The PDK used here is ASAP7 with modified .lib files: the timing, capacitance and power values were changed, while the .lef, .gds and wire RC files are unchanged. All results below are for the modified .lib, and differ from what the original PDK gives.

File: src/rtl/rv_trap_ctrl_pkg.sv
// Shared definitions for the machine-mode trap controller: CSR addresses, cause codes,
// mstatus/mie bit positions and the synchronous-exception payload.
package rv_trap_ctrl_pkg;

  localparam int unsigned XLEN      = 32;
  localparam int unsigned CSR_AW    = 12;
  localparam int unsigned CAUSE_W   = 5;

  typedef enum logic [CSR_AW-1:0] {
    CSR_MSTATUS = 12'h300,
    CSR_MIE     = 12'h304,
    CSR_MEPC    = 12'h341,
    CSR_MCAUSE  = 12'h342,
    CSR_MIP     = 12'h344
  } csr_addr_e;

  localparam logic [CAUSE_W-1:0] CAUSE_ILLEGAL_INSN   = 5'd2;
  localparam logic [CAUSE_W-1:0] CAUSE_BREAKPOINT     = 5'd3;
  localparam logic [CAUSE_W-1:0] CAUSE_UNALIGNED_LOAD = 5'd4;
  localparam logic [CAUSE_W-1:0] CAUSE_UNALIGNED_STORE = 5'd6;
  localparam logic [CAUSE_W-1:0] CAUSE_TIMER_IRQ      = 5'd7;
  localparam logic [CAUSE_W-1:0] CAUSE_ECALL          = 5'd11;
  localparam logic [CAUSE_W-1:0] CAUSE_EXT_IRQ_BASE   = 5'd16;

  localparam int unsigned MSTATUS_MIE_BIT  = 3;
  localparam int unsigned MSTATUS_MPIE_BIT = 7;
  localparam int unsigned MIE_TIMER_BIT    = 7;
  localparam int unsigned MIE_IRQ_BASE     = 16;

  typedef struct packed {
    logic invalid_insn;
    logic breakpoint;
    logic unaligned_load;
    logic unaligned_store;
    logic ecall;
  } sync_exc_t;

  // Encoder slot 0 is the timer, slot k+1 is external line k.
  function automatic logic [CAUSE_W-1:0] irq_cause(input logic [CAUSE_W-1:0] slot);
    return (slot == '0) ? CAUSE_TIMER_IRQ
                        : CAUSE_W'(slot + CAUSE_EXT_IRQ_BASE - 5'd1);
  endfunction

endpackage

File: src/rtl/rv_trap_ctrl_if.sv
// Execute-stage <-> trap controller bus: instruction context in, trap/return redirect out.
interface rv_trap_ctrl_if;
  import rv_trap_ctrl_pkg::*;

  logic                x_stall;
  logic                x_kill;
  logic                d_is_csr;
  logic                d_is_mret;
  logic [CSR_AW-1:0]   d_csr_sel;
  logic [XLEN-1:0]     x_csr_write_value;
  logic [XLEN-1:0]     x_pc;
  sync_exc_t           exc;
  logic                x_trap;
  logic                x_mret;
  logic [XLEN-1:0]     x_redirect_pc;

  modport master (
    output x_stall, x_kill, d_is_csr, d_is_mret, d_csr_sel, x_csr_write_value, x_pc, exc,
    input  x_trap, x_mret, x_redirect_pc
  );

  modport slave (
    input  x_stall, x_kill, d_is_csr, d_is_mret, d_csr_sel, x_csr_write_value, x_pc, exc,
    output x_trap, x_mret, x_redirect_pc
  );
endinterface

File: src/rtl/rv_irq_prio_enc.sv
// Lowest-index-wins priority encoder with valid flag and 5-bit winning index.
module rv_irq_prio_enc #(
  parameter int unsigned N = 9
) (
  input  logic [N-1:0] req_i,
  output logic         valid_o,
  output logic [4:0]   idx_o
);

  always_comb begin
    valid_o = 1'b0;
    idx_o   = '0;
    for (int i = int'(N) - 1; i >= 0; i--) begin
      if (req_i[i]) begin
        valid_o = 1'b1;
        idx_o   = 5'(i);
      end
    end
  end

endmodule

File: src/rtl/rv_trap_ctrl.sv
// Machine-mode trap controller: sync exception / timer / external IRQ prioritisation,
// mepc/mcause/mstatus bookkeeping and MRET. Define URV_VECTORED_TRAP_EN for vectored interrupts.
module rv_trap_ctrl
  import rv_trap_ctrl_pkg::*;
#(
  parameter int unsigned NUM_IRQ   = 8,
  parameter logic [31:0] TRAP_BASE = 32'h8
) (
  input  logic               clk_i,
  input  logic               rst_i,
  rv_trap_ctrl_if.slave      x_if,
  input  logic               tick_i,
  input  logic [NUM_IRQ-1:0] irq_i,
  output logic [XLEN-1:0]    csr_mstatus_o,
  output logic [XLEN-1:0]    csr_mie_o,
  output logic [XLEN-1:0]    csr_mip_o,
  output logic [XLEN-1:0]    csr_mepc_o,
  output logic [XLEN-1:0]    csr_mcause_o
);

  localparam int unsigned NUM_SRC = NUM_IRQ + 1;

  logic            mie_bit_q, mie_bit_d;
  logic            mpie_q, mpie_d;
  logic            timer_pend_q, timer_pend_d;
  logic [XLEN-1:0] mie_q, mie_d;
  logic [XLEN-1:0] mepc_q, mepc_d;
  logic [XLEN-1:0] mcause_q, mcause_d;

  logic [XLEN-1:0]    mie_impl;
  logic [XLEN-1:0]    mip;
  logic [NUM_SRC-1:0] irq_req;
  logic               irq_valid;
  logic [4:0]         irq_slot;
  logic [4:0]         irq_code;

  logic               adv;
  logic               sync_exc;
  logic [4:0]         sync_code;
  logic               irq_take;
  logic               trap;
  logic               mret;
  logic               csr_wr;
  logic               unused_c;

  assign unused_c = ^x_if.x_pc[1:0];

  // Implemented mie bits and live pending view.
  always_comb begin
    mie_impl                = '0;
    mie_impl[MIE_TIMER_BIT] = 1'b1;
    mip                     = '0;
    mip[MIE_TIMER_BIT]      = timer_pend_q;
    for (int k = 0; k < int'(NUM_IRQ); k++) begin
      mie_impl[MIE_IRQ_BASE + k] = 1'b1;
      mip[MIE_IRQ_BASE + k]      = irq_i[k];
    end
  end

  always_comb begin
    irq_req    = '0;
    irq_req[0] = timer_pend_q & mie_q[MIE_TIMER_BIT];
    for (int k = 0; k < int'(NUM_IRQ); k++) begin
      irq_req[k+1] = irq_i[k] & mie_q[MIE_IRQ_BASE + k];
    end
  end

  rv_irq_prio_enc #(.N(NUM_SRC)) u_prio_enc (
    .req_i   (irq_req),
    .valid_o (irq_valid),
    .idx_o   (irq_slot)
  );

  assign irq_code = irq_cause(irq_slot);

  always_comb begin
    sync_exc  = 1'b1;
    sync_code = CAUSE_ILLEGAL_INSN;
    if      (x_if.exc.invalid_insn)    sync_code = CAUSE_ILLEGAL_INSN;
    else if (x_if.exc.breakpoint)      sync_code = CAUSE_BREAKPOINT;
    else if (x_if.exc.unaligned_load)  sync_code = CAUSE_UNALIGNED_LOAD;
    else if (x_if.exc.unaligned_store) sync_code = CAUSE_UNALIGNED_STORE;
    else if (x_if.exc.ecall)           sync_code = CAUSE_ECALL;
    else                               sync_exc  = 1'b0;
  end

  assign adv      = !x_if.x_stall && !x_if.x_kill;
  assign irq_take = !sync_exc && mie_bit_q && !x_if.d_is_mret && irq_valid;
  assign trap     = adv && (sync_exc || irq_take);
  assign mret     = adv && x_if.d_is_mret && !sync_exc;
  assign csr_wr   = adv && x_if.d_is_csr;

  // Same-cycle redirect to fetch.
  always_comb begin
    x_if.x_trap        = trap;
    x_if.x_mret        = mret;
    x_if.x_redirect_pc = '0;
    if (trap) begin
      x_if.x_redirect_pc = TRAP_BASE;
`ifdef URV_VECTORED_TRAP_EN
      if (!sync_exc) x_if.x_redirect_pc = TRAP_BASE + {25'b0, irq_code, 2'b00};
`endif
    end else if (mret) begin
      x_if.x_redirect_pc = mepc_q;
    end
  end

  always_comb begin
    mie_bit_d    = mie_bit_q;
    mpie_d       = mpie_q;
    mie_d        = mie_q;
    mepc_d       = mepc_q;
    mcause_d     = mcause_q;
    timer_pend_d = timer_pend_q;

    if (csr_wr) begin
      case (x_if.d_csr_sel)
        CSR_MSTATUS: begin
          mie_bit_d = x_if.x_csr_write_value[MSTATUS_MIE_BIT];
          mpie_d    = x_if.x_csr_write_value[MSTATUS_MPIE_BIT];
        end
        CSR_MIE:    mie_d    = x_if.x_csr_write_value & mie_impl;
        CSR_MEPC:   mepc_d   = {x_if.x_csr_write_value[31:2], 2'b00};
        CSR_MCAUSE: mcause_d = {x_if.x_csr_write_value[31], 26'b0, x_if.x_csr_write_value[4:0]};
        CSR_MIP:    if (!x_if.x_csr_write_value[MIE_TIMER_BIT]) timer_pend_d = 1'b0;
        default: ;
      endcase
    end

    // Tick always wins over a clearing write, regardless of stall/kill.
    if (tick_i) timer_pend_d = 1'b1;

    if (trap) begin
      mepc_d    = {x_if.x_pc[31:2], 2'b00};
      mcause_d  = {!sync_exc, 26'b0, sync_exc ? sync_code : irq_code};
      mpie_d    = mie_bit_q;
      mie_bit_d = 1'b0;
    end else if (mret) begin
      mie_bit_d = mpie_q;
      mpie_d    = 1'b1;
    end
  end

  always_ff @(posedge clk_i) begin
    if (rst_i) begin
      mie_bit_q    <= 1'b0;
      mpie_q       <= 1'b0;
      timer_pend_q <= 1'b0;
      mie_q        <= '0;
      mepc_q       <= '0;
      mcause_q     <= '0;
    end else begin
      mie_bit_q    <= mie_bit_d;
      mpie_q       <= mpie_d;
      timer_pend_q <= timer_pend_d;
      mie_q        <= mie_d;
      mepc_q       <= mepc_d;
      mcause_q     <= mcause_d;
    end
  end

  always_comb begin
    csr_mstatus_o                   = '0;
    csr_mstatus_o[MSTATUS_MIE_BIT]  = mie_bit_q;
    csr_mstatus_o[MSTATUS_MPIE_BIT] = mpie_q;
  end

  assign csr_mie_o    = mie_q;
  assign csr_mip_o    = mip;
  assign csr_mepc_o   = mepc_q;
  assign csr_mcause_o = mcause_q;

endmodule
File: src/flat_wrapper.sv
// flat-port wrapper written by rule: the top's interface ports become plain ports
module rv_trap_ctrl_flat import rv_trap_ctrl_pkg::*;
#(
  parameter int unsigned NUM_IRQ   = 8,
  parameter logic [31:0] TRAP_BASE = 32'h8
)
  (clk_i, rst_i, tick_i, irq_i, csr_mstatus_o, csr_mie_o, csr_mip_o, csr_mepc_o, csr_mcause_o, x_if_x_stall, x_if_x_kill, x_if_d_is_csr, x_if_d_is_mret, x_if_d_csr_sel, x_if_x_csr_write_value, x_if_x_pc, x_if_exc, x_if_x_trap, x_if_x_mret, x_if_x_redirect_pc);
  rv_trap_ctrl_if x_if_i ();
  input  logic clk_i;
  input  logic rst_i;
  input  logic tick_i;
  input  logic [NUM_IRQ-1:0] irq_i;
  output logic [XLEN-1:0] csr_mstatus_o;
  output logic [XLEN-1:0] csr_mie_o;
  output logic [XLEN-1:0] csr_mip_o;
  output logic [XLEN-1:0] csr_mepc_o;
  output logic [XLEN-1:0] csr_mcause_o;
  input wire logic [$bits(x_if_i.x_stall)-1:0] x_if_x_stall;
  input wire logic [$bits(x_if_i.x_kill)-1:0] x_if_x_kill;
  input wire logic [$bits(x_if_i.d_is_csr)-1:0] x_if_d_is_csr;
  input wire logic [$bits(x_if_i.d_is_mret)-1:0] x_if_d_is_mret;
  input wire logic [$bits(x_if_i.d_csr_sel)-1:0] x_if_d_csr_sel;
  input wire logic [$bits(x_if_i.x_csr_write_value)-1:0] x_if_x_csr_write_value;
  input wire logic [$bits(x_if_i.x_pc)-1:0] x_if_x_pc;
  input wire logic [$bits(x_if_i.exc)-1:0] x_if_exc;
  output wire logic [$bits(x_if_i.x_trap)-1:0] x_if_x_trap;
  output wire logic [$bits(x_if_i.x_mret)-1:0] x_if_x_mret;
  output wire logic [$bits(x_if_i.x_redirect_pc)-1:0] x_if_x_redirect_pc;
  assign x_if_i.x_stall = x_if_x_stall;
  assign x_if_i.x_kill = x_if_x_kill;
  assign x_if_i.d_is_csr = x_if_d_is_csr;
  assign x_if_i.d_is_mret = x_if_d_is_mret;
  assign x_if_i.d_csr_sel = x_if_d_csr_sel;
  assign x_if_i.x_csr_write_value = x_if_x_csr_write_value;
  assign x_if_i.x_pc = x_if_x_pc;
  assign x_if_i.exc = x_if_exc;
  assign x_if_x_trap = x_if_i.x_trap;
  assign x_if_x_mret = x_if_i.x_mret;
  assign x_if_x_redirect_pc = x_if_i.x_redirect_pc;
  rv_trap_ctrl #(.NUM_IRQ(NUM_IRQ), .TRAP_BASE(TRAP_BASE)) u_core (.clk_i(clk_i), .rst_i(rst_i), .x_if(x_if_i), .tick_i(tick_i), .irq_i(irq_i), .csr_mstatus_o(csr_mstatus_o), .csr_mie_o(csr_mie_o), .csr_mip_o(csr_mip_o), .csr_mepc_o(csr_mepc_o), .csr_mcause_o(csr_mcause_o));
endmodule
File: config.mk
export PLATFORM = asap7
export DESIGN_NAME = rv_trap_ctrl_flat
export DESIGN_NICKNAME = d
export VERILOG_FILES = /design/src/rtl/rv_trap_ctrl_pkg.sv /design/src/rtl/rv_trap_ctrl_if.sv /design/src/rtl/rv_irq_prio_enc.sv /design/src/rtl/rv_trap_ctrl.sv /design/src/flat_wrapper.sv
export SDC_FILE = /design/constraint.sdc
export NUM_CORES = 1
export LEC_CHECK = 0
export BUFFER_PORTS_ARGS = -buffer_cell BUFx2_ASAP7_75t_R
export CAP_MARGIN = 20
export CORE_MARGIN = 3
export CORE_UTILIZATION = 39
export CORNER = TC
export CTS_CLUSTER_DIAMETER = 20
export CTS_CLUSTER_SIZE = 16
export DETAILED_ROUTE_END_ITERATION = 8
export PLACE_DENSITY = 0.77
export SLEW_MARGIN = 20
export SYNTH_ARGS = -nofsm -noshare
export SYNTH_HDL_FRONTEND = slang
export SYNTH_SLANG_ARGS = --single-unit
export TC_NLDM_LIB_FILES = /design/modified/asap7sc7p5t_AO_RVT_TT_nldm_211120.lib /design/modified/asap7sc7p5t_INVBUF_RVT_TT_nldm_220122.lib /design/modified/asap7sc7p5t_OA_RVT_TT_nldm_211120.lib /design/modified/asap7sc7p5t_SIMPLE_RVT_TT_nldm_211120.lib /design/modified/asap7sc7p5t_SEQ_RVT_TT_nldm_220123.lib
File: constraint.sdc
# times in ps, capacitances in fF
create_clock -name clk_i -period 880 [get_ports clk_i]
set_input_delay 44 -clock clk_i [delete_from_list [all_inputs] [get_ports clk_i]]
set_output_delay 44 -clock clk_i [all_outputs]
set_load 1 [all_outputs]
File: asap7_excerpts/config.mk
# Some lines of asap7/config.mk
# A value set with ?= is a default, which the design's own settings replace.
export DONT_USE_CELLS          = *x1p*_ASAP7* *xp*_ASAP7*
export DONT_USE_CELLS          += SDF* ICG*
export IO_PLACER_H             ?= M4
export IO_PLACER_V             ?= M5
export MIN_ROUTING_LAYER       ?= M2
export MIN_CLK_ROUTING_LAYER   ?= M4
export MAX_ROUTING_LAYER       ?= M7
File: asap7_excerpts/tech.lef
# Some lines of asap7/lef/asap7_tech_1x_201209.lef
LAYER M1
  TYPE ROUTING ;
  DIRECTION VERTICAL ;
  PITCH 0.036 ;
  WIDTH 0.018 ;
END M1
LAYER M2
  TYPE ROUTING ;
  DIRECTION HORIZONTAL ;
  WIDTH 0.018 ;
  PITCH 0.045 0.036 ;
END M2
LAYER M3
  TYPE ROUTING ;
  DIRECTION VERTICAL ;
  PITCH 0.036 ;
  WIDTH 0.018 ;
END M3
LAYER M4
  TYPE ROUTING ;
  DIRECTION HORIZONTAL ;
  PITCH 0.048 ;
  WIDTH 0.024 ;
END M4
LAYER M5
  TYPE ROUTING ;
  DIRECTION VERTICAL ;
  PITCH 0.048 ;
  WIDTH 0.024 ;
END M5
LAYER M6
  TYPE ROUTING ;
  DIRECTION HORIZONTAL ;
  PITCH 0.064 ;
  WIDTH 0.032 ;
END M6
LAYER M7
  TYPE ROUTING ;
  DIRECTION VERTICAL ;
  PITCH 0.064 ;
  WIDTH 0.032 ;
  TYPE ROUTING ;
  DIRECTION VERTICAL ;
END M7
# Some lines of asap7/lef/asap7sc7p5t_28_R_1x_220121a.lef
SITE asap7sc7p5t
  CLASS CORE ;
  SIZE 0.054 BY 0.270 ;
END asap7sc7p5t
File: asap7_excerpts/setRC.tcl
# Some lines of asap7/setRC.tcl
# Resistance in kohm and capacitance in fF, per um of wire. Final timing uses extracted values instead.
set_layer_rc -layer M2 -resistance 4.62311E-02 -capacitance 1.84542E-01
set_layer_rc -layer M3 -resistance 3.63251E-02 -capacitance 1.53955E-01
set_layer_rc -layer M4 -resistance 2.03083E-02 -capacitance 1.89434E-01
set_layer_rc -layer M5 -resistance 1.93005E-02 -capacitance 1.71593E-01
set_layer_rc -layer M6 -resistance 1.18619E-02 -capacitance 1.76146E-01
set_layer_rc -layer M7 -resistance 1.25311E-02 -capacitance 1.47030E-01
set_wire_rc -signal -resistance 3.23151E-02 -capacitance 1.73323E-01
set_wire_rc -clock -resistance 5.13971E-02 -capacitance 1.44549E-01
File: asap7_excerpts/modified/cells.lib
/* modified .lib (not the original values) */
/* An excerpt, not the whole library; the values are the modified ones that the flow read. Cells:
   for some kinds of gate, the type with the most total area after synthesis (run 1). It also covers
   part of the worst setup path after layout (run 1). Delay tables are given for some arcs of that
   path, cut to the rows and columns near its slews and loads. Of an arc's conditions, only those
   that set its delay on the path are kept. Further tables are examples, with their first few index
   points only. All files have the units and conditions of the first. Everything else is left out.
   */
/* /design/modified/asap7sc7p5t_AO_RVT_TT_nldm_211120.lib (modified) */
library (asap7sc7p5t_AO_RVT_TT_nldm_211120) {
  delay_model : table_lookup;
  capacitive_load_unit (1,ff);
  leakage_power_unit : "1pW";
  time_unit : "1ps";
  voltage_unit : "1V";
  nom_voltage : 0.7;
  lu_table_template (delay_template_7x7_x1) {
    variable_1 : input_net_transition;
    variable_2 : total_output_net_capacitance;
  }
  cell (AO21x1_ASAP7_75t_R) {
    area : 0.08748;
    leakage_power () {
      value : 213.546;
    }
    pin (Y) {
      direction : output;
      function : "(A1 * A2) + (B)";
      timing () {
        related_pin : "B";
        timing_sense : positive_unate;
        timing_type : combinational;
        when : "(!A1 * A2)";
        cell_fall (delay_template_7x7_x1) {
          index_1 ("20, 40, 80");
          index_2 ("0.72, 1.44");
          values ( \
            "24.8636, 27.9251", \
            "29.2311, 32.3959", \
            "35.5005, 38.812" \
          );
        }
      }
    }
    pin (A1) {
      direction : input;
      capacitance : 0.600507;
    }
    pin (A2) {
      direction : input;
      capacitance : 0.615622;
    }
    pin (B) {
      direction : input;
      capacitance : 0.616396;
    }
  }
}
/* /design/modified/asap7sc7p5t_INVBUF_RVT_TT_nldm_220122.lib (modified) */
library (asap7sc7p5t_INVBUF_RVT_TT_nldm_211120) {
  lu_table_template (delay_template_7x7_x1) {
    variable_1 : input_net_transition;
    variable_2 : total_output_net_capacitance;
  }
  power_lut_template (power_template_7x7_x1) {
    variable_1 : input_transition_time;
    variable_2 : total_output_net_capacitance;
  }
  cell (BUFx2_ASAP7_75t_R) {
    area : 0.0729;
    leakage_power () {
      value : 170.532;
    }
    pin (Y) {
      direction : output;
      function : "A";
      timing () {
        related_pin : "A";
        timing_sense : positive_unate;
        timing_type : combinational;
        cell_fall (delay_template_7x7_x1) {
          index_1 ("5, 10, 20");
          index_2 ("1.44, 2.88, 5.76");
          values ( \
            "17.3609, 20.2266, 25.1737", \
            "18.945, 21.8312, 26.7788", \
            "22.4042, 25.21, 30.0946" \
          );
        }
      }
      internal_power () {
        related_pin : "A";
        rise_power (power_template_7x7_x1) {
          index_1 ("5, 10");
          index_2 ("1.44, 2.88, 5.76");
          values ( \
            "0.272855, 0.285903, 0.297686", \
            "0.267132, 0.279097, 0.292441" \
          );
        }
      }
    }
    pin (A) {
      direction : input;
      capacitance : 0.523593;
    }
  }
  cell (INVx1_ASAP7_75t_R) {
    area : 0.04374;
    leakage_power () {
      value : 62.9253;
    }
    pin (Y) {
      direction : output;
      function : "!A";
    }
    pin (A) {
      direction : input;
      capacitance : 0.533138;
    }
  }
  cell (INVx8_ASAP7_75t_R) {
    area : 0.1458;
    pin (Y) {
      direction : output;
      function : "!A";
      timing () {
        related_pin : "A";
        timing_sense : negative_unate;
        timing_type : combinational;
        cell_fall (delay_template_7x7_x1) {
          index_1 ("40, 80");
          index_2 ("5.76, 11.52, 23.04");
          values ( \
            "15.1817, 20.6697, 28.9037", \
            "19.7088, 27.3704, 38.7223" \
          );
        }
      }
    }
    pin (A) {
      direction : input;
      capacitance : 3.96509;
    }
  }
}
/* /design/modified/asap7sc7p5t_OA_RVT_TT_nldm_211120.lib (modified) */
library (asap7sc7p5t_OA_RVT_TT_nldm_211120) {
  lu_table_template (delay_template_7x7_x1) {
    variable_1 : input_net_transition;
    variable_2 : total_output_net_capacitance;
  }
  power_lut_template (power_template_7x7_x1) {
    variable_1 : input_transition_time;
    variable_2 : total_output_net_capacitance;
  }
  cell (OA211x2_ASAP7_75t_R) {
    area : 0.11664;
    leakage_power () {
      value : 188.551;
    }
    pin (Y) {
      direction : output;
      function : "(A1 * B * C) + (A2 * B * C)";
      internal_power () {
        related_pin : "C";
        when : "(!A1 * A2 * B)";
        rise_power (power_template_7x7_x1) {
          index_1 ("5, 10, 20");
          index_2 ("1.44, 2.88");
          values ( \
            "0.233537, 0.241208", \
            "0.231091, 0.238935", \
            "0.229349, 0.236591" \
          );
        }
      }
    }
    pin (A1) {
      direction : input;
      capacitance : 0.444164;
    }
    pin (A2) {
      direction : input;
      capacitance : 0.470386;
    }
    pin (B) {
      direction : input;
      capacitance : 0.358369;
    }
    pin (C) {
      direction : input;
      capacitance : 0.368053;
    }
  }
  cell (OAI21x1_ASAP7_75t_R) {
    area : 0.11664;
    pin (Y) {
      direction : output;
      function : "(!A1 * !A2) + (!B)";
      timing () {
        related_pin : "A2";
        timing_sense : negative_unate;
        timing_type : combinational;
        cell_rise (delay_template_7x7_x1) {
          index_1 ("5, 10, 20, 40");
          index_2 ("1.44, 2.88, 5.76");
          values ( \
            "17.3822, 24.8115, 39.5362", \
            "19.1861, 26.6418, 41.4051", \
            "22.7155, 30.1701, 44.9463", \
            "28.2637, 36.839, 52.0011" \
          );
        }
      }
    }
    pin (A1) {
      direction : input;
      capacitance : 1.01228;
    }
    pin (A2) {
      direction : input;
      capacitance : 0.866772;
    }
    pin (B) {
      direction : input;
      capacitance : 1.13813;
    }
  }
}
/* /design/modified/asap7sc7p5t_SIMPLE_RVT_TT_nldm_211120.lib (modified) */
library (asap7sc7p5t_SIMPLE_RVT_TT_nldm_211120) {
  lu_table_template (delay_template_7x7_x1) {
    variable_1 : input_net_transition;
    variable_2 : total_output_net_capacitance;
  }
  cell (AND2x2_ASAP7_75t_R) {
    area : 0.08748;
    leakage_power () {
      value : 280.1;
    }
    pin (Y) {
      direction : output;
      function : "(A * B)";
      timing () {
        related_pin : "A";
        timing_sense : positive_unate;
        timing_type : combinational;
        cell_rise (delay_template_7x7_x1) {
          index_1 ("5, 10, 20");
          index_2 ("1.44, 2.88, 5.76");
          values ( \
            "20.9951, 24.8666, 31.5929", \
            "22.3038, 26.1636, 32.9159", \
            "24.7981, 28.6513, 35.3863" \
          );
        }
      }
    }
    pin (A) {
      direction : input;
      capacitance : 0.43016;
    }
    pin (B) {
      direction : input;
      capacitance : 0.468427;
    }
  }
  cell (NAND2x1_ASAP7_75t_R) {
    area : 0.08748;
    leakage_power () {
      value : 145.977;
    }
    pin (Y) {
      direction : output;
      function : "(!A) + (!B)";
      timing () {
        related_pin : "A";
        timing_sense : negative_unate;
        timing_type : combinational;
        cell_rise (delay_template_7x7_x1) {
          index_1 ("5, 10");
          index_2 ("0.72, 1.44");
          values ( \
            "9.85825, 12.6742", \
            "11.4879, 14.3963" \
          );
        }
      }
    }
    pin (A) {
      direction : input;
      capacitance : 0.831754;
    }
    pin (B) {
      direction : input;
      capacitance : 0.831878;
    }
  }
  cell (NOR2x1_ASAP7_75t_R) {
    area : 0.08748;
    leakage_power () {
      value : 153.457;
    }
    pin (Y) {
      direction : output;
      function : "(!A * !B)";
      timing () {
        related_pin : "A";
        timing_sense : negative_unate;
        timing_type : combinational;
        cell_rise (delay_template_7x7_x1) {
          index_1 ("5, 10, 20");
          index_2 ("0.72, 1.44");
          values ( \
            "14.2441, 18.55", \
            "16.5517, 20.8917", \
            "20.2157, 25.0449" \
          );
        }
      }
    }
    pin (A) {
      direction : input;
      capacitance : 1.06144;
    }
    pin (B) {
      direction : input;
      capacitance : 1.07821;
    }
  }
  cell (OR3x1_ASAP7_75t_R) {
    area : 0.08748;
    leakage_power () {
      value : 227.209;
    }
    pin (Y) {
      direction : output;
      function : "(A) + (B) + (C)";
    }
    pin (A) {
      direction : input;
      capacitance : 0.508698;
    }
    pin (B) {
      direction : input;
      capacitance : 0.475633;
    }
    pin (C) {
      direction : input;
      capacitance : 0.475879;
    }
  }
  cell (OR4x1_ASAP7_75t_R) {
    area : 0.10206;
    pin (Y) {
      direction : output;
      function : "(A) + (B) + (C) + (D)";
      timing () {
        related_pin : "B";
        timing_sense : positive_unate;
        timing_type : combinational;
        cell_fall (delay_template_7x7_x1) {
          index_1 ("10, 20, 40");
          index_2 ("0.72, 1.44");
          values ( \
            "35.7088, 39.8283", \
            "37.9117, 42.0202", \
            "42.5987, 46.6934" \
          );
        }
      }
    }
    pin (A) {
      direction : input;
      capacitance : 0.51271;
    }
    pin (B) {
      direction : input;
      capacitance : 0.474595;
    }
    pin (C) {
      direction : input;
      capacitance : 0.471088;
    }
    pin (D) {
      direction : input;
      capacitance : 0.48782;
    }
  }
  cell (TIELOx1_ASAP7_75t_R) {
    area : 0.04374;
    leakage_power () {
      value : 3.09595;
    }
    pin (L) {
      direction : output;
      function : "0";
    }
  }
}
/* /design/modified/asap7sc7p5t_SEQ_RVT_TT_nldm_220123.lib (modified) */
library (asap7sc7p5t_SEQ_RVT_TT_nldm_220123) {
  lu_table_template (delay_template_7x7) {
    variable_1 : input_net_transition;
    variable_2 : total_output_net_capacitance;
  }
  power_lut_template (passive_power_template_7x1) {
    variable_1 : input_transition_time;
  }
  cell (DFFHQNx1_ASAP7_75t_R) {
    area : 0.2916;
    leakage_power () {
      value : 335.416;
    }
    pin (QN) {
      direction : output;
      function : "IQN";
      timing () {
        related_pin : "CLK";
        timing_sense : non_unate;
        timing_type : rising_edge;
        cell_rise (delay_template_7x7) {
          index_1 ("10, 20, 40, 80");
          index_2 ("1.44, 2.88, 5.76");
          values ( \
            "44.9313, 51.5994, 62.7762", \
            "47.6695, 54.3367, 65.5145", \
            "52.208, 58.8801, 70.0542", \
            "58.4475, 65.1237, 76.3016" \
          );
        }
      }
    }
    pin (CLK) {
      direction : input;
      capacitance : 0.493725;
      internal_power () {
        when : "(!D * !QN)";
        fall_power (passive_power_template_7x1) {
          index_1 ("5, 10");
          values ( \
            "0.952569, 0.946872" \
          );
        }
      }
    }
    pin (D) {
      direction : input;
      capacitance : 0.581175;
    }
    ff (IQN,IQNN) {
      clocked_on : "CLK";
      next_state : "!D";
    }
  }
}
Results with the modified .lib:
* The excerpt's cells in the synthesized netlist (run 1)
Cells by type:
- DFFHQNx1 | number 48, total area 13.997 um^2
- BUFx2 | number 170, total area 12.393 um^2
- OA211x2 | number 72, total area 8.398 um^2
- NAND2x1 | number 46, total area 4.024 um^2
- INVx1 | number 86, total area 3.762 um^2
- NOR2x1 | number 37, total area 3.237 um^2
- AO21x1 | number 14, total area 1.225 um^2
- AND2x2 | number 9, total area 0.787 um^2
- OR3x1 | number 9, total area 0.787 um^2
- OR4x1 | number 5, total area 0.510 um^2
- OAI21x1 | number 3, total area 0.350 um^2
- INVx8 | number 1, total area 0.146 um^2
- TIELOx1 | number 1, total area 0.044 um^2
- other types (22) | number 55, total area 6.240 um^2
- total | number 556, total area 55.900 um^2

* Cell delays on the worst setup path of the routed design (run 1)
Extracted parasitics: loads include the wires, and delays are computed at the effective capacitance, not at the whole load.
Start of the path: path type register -> output, clock arrival at the launching flip-flop 54.6 ps
Arc by arc:
- DFFHQNx1 | timing arc CLK to QN, transitions rise to rise, wire delay to the input 0.0 ps, input slew 26.1 ps, fanout 3, load 2.16 fF, arc delay 52.3 ps, arrival at the output 106.9 ps
- OR2x2 | timing arc B to Y, transitions rise to rise, wire delay to the input 0.2 ps, input slew 26.4 ps, fanout 4, load 2.92 fF, arc delay 28.4 ps, arrival at the output 135.5 ps
- OAI21x1 | timing arc B to Y, transitions rise to fall, wire delay to the input 0.3 ps, input slew 17.8 ps, fanout 3, load 2.80 fF, arc delay 24.2 ps, arrival at the output 160.0 ps
- OR4x1 | timing arc B to Y, transitions fall to fall, wire delay to the input 0.2 ps, input slew 33.8 ps, fanout 1, load 0.94 fF, arc delay 42.4 ps, arrival at the output 202.6 ps
- OAI21x1 | timing arc A2 to Y, transitions fall to rise, wire delay to the input 0.1 ps, input slew 16.0 ps, fanout 7, load 5.44 fF, arc delay 41.4 ps, arrival at the output 244.0 ps
- BUFx3 | timing arc A to Y, transitions rise to rise, wire delay to the input 0.3 ps, input slew 75.1 ps, fanout 33, load 22.07 fF, arc delay 53.1 ps, arrival at the output 297.4 ps
- INVx8 | timing arc A to Y, transitions rise to fall, wire delay to the input 1.9 ps, input slew 72.0 ps, fanout 13, load 11.04 fF, arc delay 24.5 ps, arrival at the output 323.8 ps
- AO21x1 | timing arc B to Y, transitions fall to fall, wire delay to the input 1.9 ps, input slew 32.2 ps, fanout 1, load 0.55 fF, arc delay 26.8 ps, arrival at the output 352.5 ps
- BUFx2 | timing arc A to Y, transitions fall to fall, wire delay to the input 0.0 ps, input slew 9.8 ps, fanout 1, load 1.49 fF, arc delay 18.9 ps, arrival at the output 371.4 ps
At the end point: arrival time 371.6 ps, data required time 836.0 ps, path slack 464.4 ps

Results with the modified .lib:
==> results of run 1 <==
layer usage:
metal | part of all wire [%] | routed length (um)
M7 | 0 | 0
M6 | 0 | 0
M5 | 16 | 296
M4 | 20 | 382
M3 | 36 | 686
M2 | 28 | 526
state kept, by name, indices dropped and copies added, names as in the netlist:
signal / cells
u_core.csr_mepc_o: 30
u_core.csr_mie_o: 9
u_core.csr_mcause_o: 6
u_core.mie_bit_q: 1
u_core.mpie_q: 1
u_core.timer_pend_q: 1
power groups by stage:
| stage | Clock, uW | Sequential (uW) | Combinational [uW] |
|---|---|---|---|
| 6_report | 41.0 | 116 | 43.5 |
| 4_1_cts | 41.9 | 116 | 42.5 |
| 5_1_grt | 43.7 | 117 | 46.4 |
| 2_1_floorplan | 0 | 120 | 39.8 |
| 3_5_place_dp | 0 | 121 | 42.4 |
| 3_3_place_gp | 0 | 121 | 42.2 |
area by class of cell:
| cell class | instances | area (um2) | share of cell area (%) |
|---|---|---|---|
| clock buffers | 6 | 0.583 | 0.910 |
| clock inverters | 2 | 0.160 | 0.250 |
| inverters | 94 | 4.32 | 6.73 |
| multi-input cells | 234 | 24.1 | 37.7 |
| flip-flops and latches | 48 | 14.0 | 21.8 |
| well taps | 86 | 2.51 | 3.91 |
| tie cells | 106 | 4.64 | 7.24 |
| repair buffers | 186 | 13.7 | 21.5 |
synth_stat cells, drive strengths merged:
master  number  area share (%)
TIELO        1           0.078
AND2         9             1.4
AND3         3            0.47
NAND2       46             7.2
OR4          6             1.1
NAND3        1            0.29
BUF        179              24
AND5         2            0.73
OR2          7             1.1
NOR3         1            0.29
OAI21        3            0.63
AOI22        1            0.26
DFFHQN      48              25
INV         94             7.7
AOI21        1            0.21
AO22         2            0.47
AOI221       1            0.37
OR5          2            0.42
AND4         3            0.55
AO21        14             2.2
AO221        1            0.26
AOI211       4             1.3
OA21         7             1.3
OA211       72              15
OR3          9             1.4
NOR2        37             5.8
AO32         2            0.42
cell usage in the layout (no fill, tap or decap), types with 2 or more instances in the layout:
cell type             count
AOI211x1_ASAP7_75t_R      4
OR5x1_ASAP7_75t_R         2
INVx2_ASAP7_75t_R         7
INVx1_ASAP7_75t_R        86
DFFHQNx1_ASAP7_75t_R     48
TIELOx1_ASAP7_75t_R     106
OA211x2_ASAP7_75t_R      72
NAND2x1_ASAP7_75t_R      46
AND2x2_ASAP7_75t_R        9
NOR2x1_ASAP7_75t_R       37
OA21x2_ASAP7_75t_R        7
BUFx3_ASAP7_75t_R         3
OAI21x1_ASAP7_75t_R       3
OR3x1_ASAP7_75t_R         9
BUFx4_ASAP7_75t_R         5
AO32x1_ASAP7_75t_R        2
AO21x1_ASAP7_75t_R       14
OR4x1_ASAP7_75t_R         5
BUFx6f_ASAP7_75t_R        2
AND4x1_ASAP7_75t_R        3
AND3x1_ASAP7_75t_R        3
AO22x1_ASAP7_75t_R        2
OR2x2_ASAP7_75t_R         6
BUFx2_ASAP7_75t_R       182
cells by family (layout without fill, tap and decap cells):
logic type | count (synthesis) | count (layout) | share of synthesized area [%]
other | 1 | 106 | 0.0782
buffers and inverters | 273 | 288 | 31.7
DFF | 48 | 48 | 25.0
and+or+nand+nor | 126 | 126 | 20.8
AOI/OAI and AO/OA | 108 | 108 | 22.4
metrics by stage:
step	power (uW)	cell area, um2	hold WS (ps)	std cells	util (%)
after floorplan	160	60.5	41.3	661	-
after global placement	163	63.0	51.3	752	45.5
after detailed placement	163	63.0	52.5	752	45.5
after CTS	201	63.8	6.31	760	46.0
after global routing	207	64.1	6.26	762	46.2
final	201	64.1	6.50	762	46.2
critical path: stages, from the launching register on:
cell                  delay [ps]
DFFHQNx1_ASAP7_75t_R          52
OR2x2_ASAP7_75t_R             28
OAI21x1_ASAP7_75t_R           24
OR4x1_ASAP7_75t_R             42
OAI21x1_ASAP7_75t_R           41
BUFx3_ASAP7_75t_R             53
INVx8_ASAP7_75t_R             25
AO21x1_ASAP7_75t_R            27
BUFx2_ASAP7_75t_R             19
worst max path at each step:
stage,from,end,slack (ps),depth (start not counted)
after floorplan,x_if_exc[1],x_if_x_redirect_pc[14],559,6
after global placement,x_if_exc[4],u_core.csr_mcause_o[3],386,8
after detailed placement,x_if_exc[4],u_core.csr_mcause_o[3],386,8
after CTS,u_core.csr_mie_o[21],x_if_x_redirect_pc[3],369,8
after global routing,u_core.csr_mie_o[19],x_if_x_redirect_pc[3],446,8
final,u_core.csr_mie_o[7],x_if_x_redirect_pc[3],464,8
==> flow_results.org, run 1 <==
** Outcome
- The flow ran to the end, and the final reports show no timing, DRC or antenna violations.

** Route
- Routed via count :: 4460
- First-pass iteration count of the detailed router :: 3
- Vias/cell :: 5.85
- Total routed wirelength :: 1.89 mm
- Once detail routing completed, the nets flagged for antenna violations numbered 0.
- Number of violations reported at the end of detailed-routing iteration 0 :: 126
- Wire length per cell after detailed routing :: 2.48 um
- After detailed routing, the number of remaining DRC violations is 0.

** Critical path
- Crit end category :: output port
- In this run the register-to-register setup slack is 510 ps.
- The setup path with the least slack is of type reg2out.
- STA classifies the critical path startpoint as a register.
- Worst flop-to-flop path startpoint :: u_core.csr_mie_o[21]
- For the worst flop-to-flop path, the logic depth is 8.
- Biggest fanout along the worst timing path :: 33
- Reg-to-reg critical path endpoint :: u_core.csr_mcause_o[3]
- Endpoint arrival time on the critical path :: 372 ps
- CP Data Required Time :: 836 ps

** Global route
- Global-route track usage on M4 :: 7.22%
- M3 is the most crowded layer.
- M2 demand-to-capacity share in global routing :: 10.2%
- Summed over all layers, the global routing overflow is 0.
- Overall fraction of global-route tracks in use :: 6.72%
- Global-route wire length before repair :: roughly 2.6 mm
- Entering global routing, the biggest net connects just over 60 pins.
- M3 Use GR :: 11.1%
- The via count of the first global-routing pass came to 4275.

** Clock tree
- The clock passes through at most 2 buffers.
- Post-CTS timing repair inserted 0 buffers for setup.
- Clock transition at path regs :: 26 ps
- Post-cts sizing count :: 0
- CTS H-tree depth :: 2
- Number of buffers created by CTS :: 5
- For this design, the sink count on the clock tree is 48.
- Clock latency of the later-clocked register in the worst-skew pair :: 56 ps
- Cell at the root of the clock tree :: BUFx4_ASAP7_75t_R
- Clock tree from TritonCTS :: built
- Number of hold buffers added after CTS :: 0

** STA
- Final clock period utilization by the worst path :: 47.2%
- The number of max-slew violations in the final report came to 0.
- Timing would allow up to 2410 MHz.
- Setup violations remaining at the end of the flow were counted as 0.
- Headroom to the max-slew limit came out at 35.0%.
- The number of hold-slack violations in the final timing report was 0.
- RSZ-0062 raised after global routing :: no
- Post-route clock skew :: 4.21 ps
- Setup WS post-layout :: 464 ps
- The smallest clock period supported by the final layout is computed as around 420 ps.
- At the pin with the least slew margin, the transition time is roughly 210 ps.
- Accumulated negative setup slack :: 0 ps

** Pwr
- Across the VDD grid, the largest voltage drop is between 0.8 and 0.9 mV.
- Combinational logic burns a little over a fifth of the power.
- Sequential cells burn 57.9% of the power.
- Net load switching power :: 41.8 uW
- The share of total power dissipated in the clock network is 20.4%.
- Static Leak :: 0.0786 uW
- In this run switching power makes up 20.8% of total power.
- Cell Int Power :: 159 uW
- Power spread over the standard cell area amounts to 3130 nW/um2.

** Synthesis
- Count of different cell masters after synthesis :: 35
- Instance count of the mapped netlist :: 556
- Yosys reg bits :: 48
- Post-synthesis instance area :: between 50 and 60 um2
- For this run, the number of Yosys warnings is 1.
- Sequential cells were found to cover 25.0% of the synthesized design area.
- Synthesized area divided by synthesized cell count :: 0.101 um2

** Layout
- Layout filler cell count :: a little over 800
- Fraction of final layout cells sized beyond drive strength 1 :: 44.2%
- The repair_antennas step left the layout with diodes totalling 0.
- For this run, the post-layout net count is slightly below 800.
- The area growth from synthesis to layout is 14.6%.

** Placement
- Before CTS, the worst setup slack after placement is 386 ps.
- Detailed placement ended at an HPWL of between 1.5 and 2 mm.
- Number of port buffers :: 181
- GPL Wtd Cong :: between 0.5 and 0.6

** Die
- The die is 18.0 um tall.
- Initial Utilization :: 40.3%
- The total area inside the core boundary comes to 139 um2.
- Die footprint :: between 300 and 400 um2
- Num rows :: 43
- From left edge to right edge, the die measures between 15 and 20 um.
- Num ports :: 290

** Worst hold path
- Worst min-delay path category :: in2reg
- The worst hold path terminates at u_core.csr_mcause_o[4].
- Hold-critical path depth :: 2
- Start point of the worst min-delay path :: rst_i

** Flow run
- The tool flagged a number of max-cap violations equal to 0.
(Power assumes the default switching activity.)
==> inputs of run 2 (changes only) <==
==> constraint.sdc (replaced) <==
# times in ps, capacitances in fF
create_clock -name clk_i -period 395 [get_ports clk_i]
set_input_delay 19.75 -clock clk_i [delete_from_list [all_inputs] [get_ports clk_i]]
set_output_delay 19.75 -clock clk_i [all_outputs]
set_load 1 [all_outputs]
Results with the modified .lib:
==> flow_results.org, run 2 (same netlist as run 1, synthesis figures left out) <==
** Outcome
- The run finished with clean final reports.

** Critical path
- The endpoint arrival time on the critical path was 324 ps (-47 ps).
- CP Data Required Time :: 375 ps (-461 ps)
- Biggest fanout along the worst timing path :: 13 (-61%)
- Crit end category :: output port
- Critical path class :: reg2out
- Kind of start point of the critical path :: register

** Die
- Num ports :: 290 (unchanged)
- Die boundary height :: 18.0 um (unchanged)
- The core footprint is 139 um2 (unchanged).
- The full die area came to 323 um2 (unchanged).
- Num rows :: 43 (unchanged)
- Die Span X :: 18.0 um (unchanged)
- Initial Utilization :: 40.3% (unchanged)

** Placement
- The half-perimeter wire length after placement came to 1.67 mm (+2.0%).
- The number of buffers added on ports was 181 (unchanged).
- GPL Wtd Cong :: 0.536 (-0.98%)
- Placed cell count :: 755 (+0.40%)

** STA
- The number of endpoints failing setup at the final stage was 0 (unchanged).
- Transition time of the tightest slew-check pin :: 150 ps (-58.5 ps)
- RSZ-0062 raised after global routing :: no
- The worst relative slew slack came to 53.3% (+18 points).
- After layout, the minimum clock period comes to 344 ps.
- Timing would allow up to 2910 MHz.
- Post-route clock skew :: 3.05 ps (-1.16 ps)
- In the finished design, the share of the clock period the worst path needs comes to between 80% and 90%.
- Accumulated negative setup slack :: 0 ps (unchanged)
- The number of hold-slack violations in the final timing report is 0 (unchanged).
- Final Slew Violations :: 0 (unchanged)

** Layout
- Most common library cell in the layout ignoring fill and taps :: BUFx2_ASAP7_75t_R
- The flip-flop count of the largest register after layout came to 30 (unchanged).
- The fraction of layout cells with a size suffix above 1 was 44.7% (+0.49 points).
- Total inserted antenna cells :: 0 (unchanged)
- Highest-count cells in the layout ignoring fill and taps :: BUFx2_ASAP7_75t_R (188), TIELOx1_ASAP7_75t_R (106), INVx1_ASAP7_75t_R (86)
- Count of non-filler cells in the finished layout :: 768 (+0.79%)
- The number of fill cells is 788 (-2.4%).
- The count of nets after finishing came to 777 (+0.78%).
- Layout-stage area growth over the synthesis result :: 15.7%

** Clock tree
- The clock buffer count from CTS is 5 (unchanged).
- The clock sink count is 48 (unchanged).
- Post-CTS setup repair buffer count :: 0 (unchanged)
- The depth of the CTS H-tree is 2 (unchanged).
- The insertion delay to the later sink of the worst-skew pair is 55 ps (about the same).
- Cell at the root of the clock tree :: BUFx4_ASAP7_75t_R
- Clock tree from TritonCTS :: built
- The maximum buffer depth of the clock tree came to 2 (unchanged).
- The clock input transition at the sequential cells of the worst setup and hold paths came to 25 ps (about the same).

** Route
- Number of violations reported at the end of detailed-routing iteration 0 :: 83 (-34%)
- Routed via count :: 4504 (+0.99%)
- The final wirelength was 1.92 mm (+1.3%).
- First-pass iteration count of the detailed router :: 3 (unchanged)
- The remaining antenna violation count after routing is 0 (unchanged).
- DRC Markers :: 0 (unchanged)
- Wire length per cell after detailed routing :: 2.49 um (+0.53%)
- The detail-routed via count per cell is 5.86 (+0.20%).

** Worst hold path
- Worst min-delay path category :: in2reg

** Pwr
- Part of the total power dissipated in combinational logic :: 21.5% (-0.2 points)
- IR drop worst, VDD :: 2.31 mV (+180%)
- The leakage power figure came to 0.0800 uW (+1.7%).
- Cell Int Power :: 364 uW (+130%)
- The switching fraction of total power is 20.1% (-0.67 points).
- The power density normalized to cell area was 7040 nW/um2 (+120%).
- Share of power burned in registers :: 56.9% (-1.0 points)
- Clock network fraction of total power :: 21.6% (+1.2 points)
- Net load switching power :: 91.8 uW (+120%)

** Global route
- Global-route wire length before repair :: 2.67 mm (+1.1%)
- The via count of the first global-routing pass came to 4336 (+1.4%).
- The M4 global-route usage was 7.46% (+0.24 points).
- The global routing usage on M2 is 10.3% (+0.080 points).
- The M3 global-route usage was 11.1% (about the same).
- Maximum number of pins on one net before global-route repair :: 61 (unchanged)
- Congestion Overflow GR :: 0 (unchanged)
- GRT Max-Usage Layer :: M3
- Overall fraction of global-route tracks in use :: 6.82% (+0.10 points)

** Flow run
- Max Cap Violations :: 0 (unchanged)
-- run 2: changes by cell type in the layout (fill, tap and decap cells not counted), sizes merged --
| cell | before | now |
|---|---|---|
| BUF | 192 | 200 |
| INV | 96 | 94 |
-- run 2: final timing paths --
kind | start | to | slack (ps) | depth (start not counted)
worst max-delay path | u_core.csr_mie_o[7] | x_if_x_redirect_pc[3] | 51 | 7
worst min-delay path | x_if_x_pc[22] | u_core.csr_mepc_o[22] | 2 | 3
worst max register to register | u_core.csr_mie_o[7] | u_core.csr_mepc_o[10] | 53 | 8
worst min register to register | u_core.csr_mcause_o[4] | u_core.csr_mcause_o[4] | 51 | 1
-- run 2: power groups by stage --
stage | sequential (uW) | clock, uW | combinational [uW]
after floorplan | 268 | 0 | 88.6
after global placement | 269 | 0 | 94.7
after detailed placement | 269 | 0 | 95.2
after CTS | 259 | 101 | 96.2
after global routing | 260 | 103 | 104
final | 259 | 98.3 | 98.0
-- run 2: area by class of cell --
type / count / area (um2) / area share (%)
clock buffers: 8 / 0.773 / 1.19
inverters: 94 / 4.32 / 6.67
multi-input cells: 234 / 24.1 / 37.3
flip-flops and latches: 48 / 14.0 / 21.6
well taps: 86 / 2.51 / 3.88
tie cells: 106 / 4.64 / 7.17
repair buffers: 192 / 14.3 / 22.1
-- run 2: per-layer routing --
| layer | part of all wire (%) | wire length, um |
|---|---|---|
| M5 | 16 | 301 |
| M6 | 0 | 0 |
| M3 | 36 | 691 |
| M4 | 21 | 395 |
| M2 | 28 | 528 |
| M7 | 0 | 0 |
-- run 2: critical path, cell delays in order, from the launching register on --
cell and delay [ps]:
DFFHQNx1_ASAP7_75t_R 53, OR2x2_ASAP7_75t_R 29, OAI21x1_ASAP7_75t_R 23, OR4x1_ASAP7_75t_R 42
OAI21x1_ASAP7_75t_R 47, INVx8_ASAP7_75t_R 26, AO21x1_ASAP7_75t_R 28, BUFx2_ASAP7_75t_R 19
-- run 2: metrics by stage --
step / area [um2] / hold slack (ps) / power [uW] / util (%) / setup slack [ps]
after floorplan: 60.5 / 17.1 / 357 / - / 90.3
after global placement: 63.5 / 43.2 / 364 / 45.9 / 60.0
after detailed placement: 63.5 / 43.8 / 364 / 45.9 / 59.5
after CTS: 64.5 / 0.453 / 456 / 46.6 / 48.1
after global routing: 64.7 / 1.11 / 467 / 46.7 / 36.1
final: 64.7 / 2.12 / 455 / 46.7 / 50.8
-- run 2: timing repair --
action                     CTS  global route
resized for setup            0             0
setup endpoints to repair    0             0
hold buffers                 3             2
hold endpoints to repair     5             2
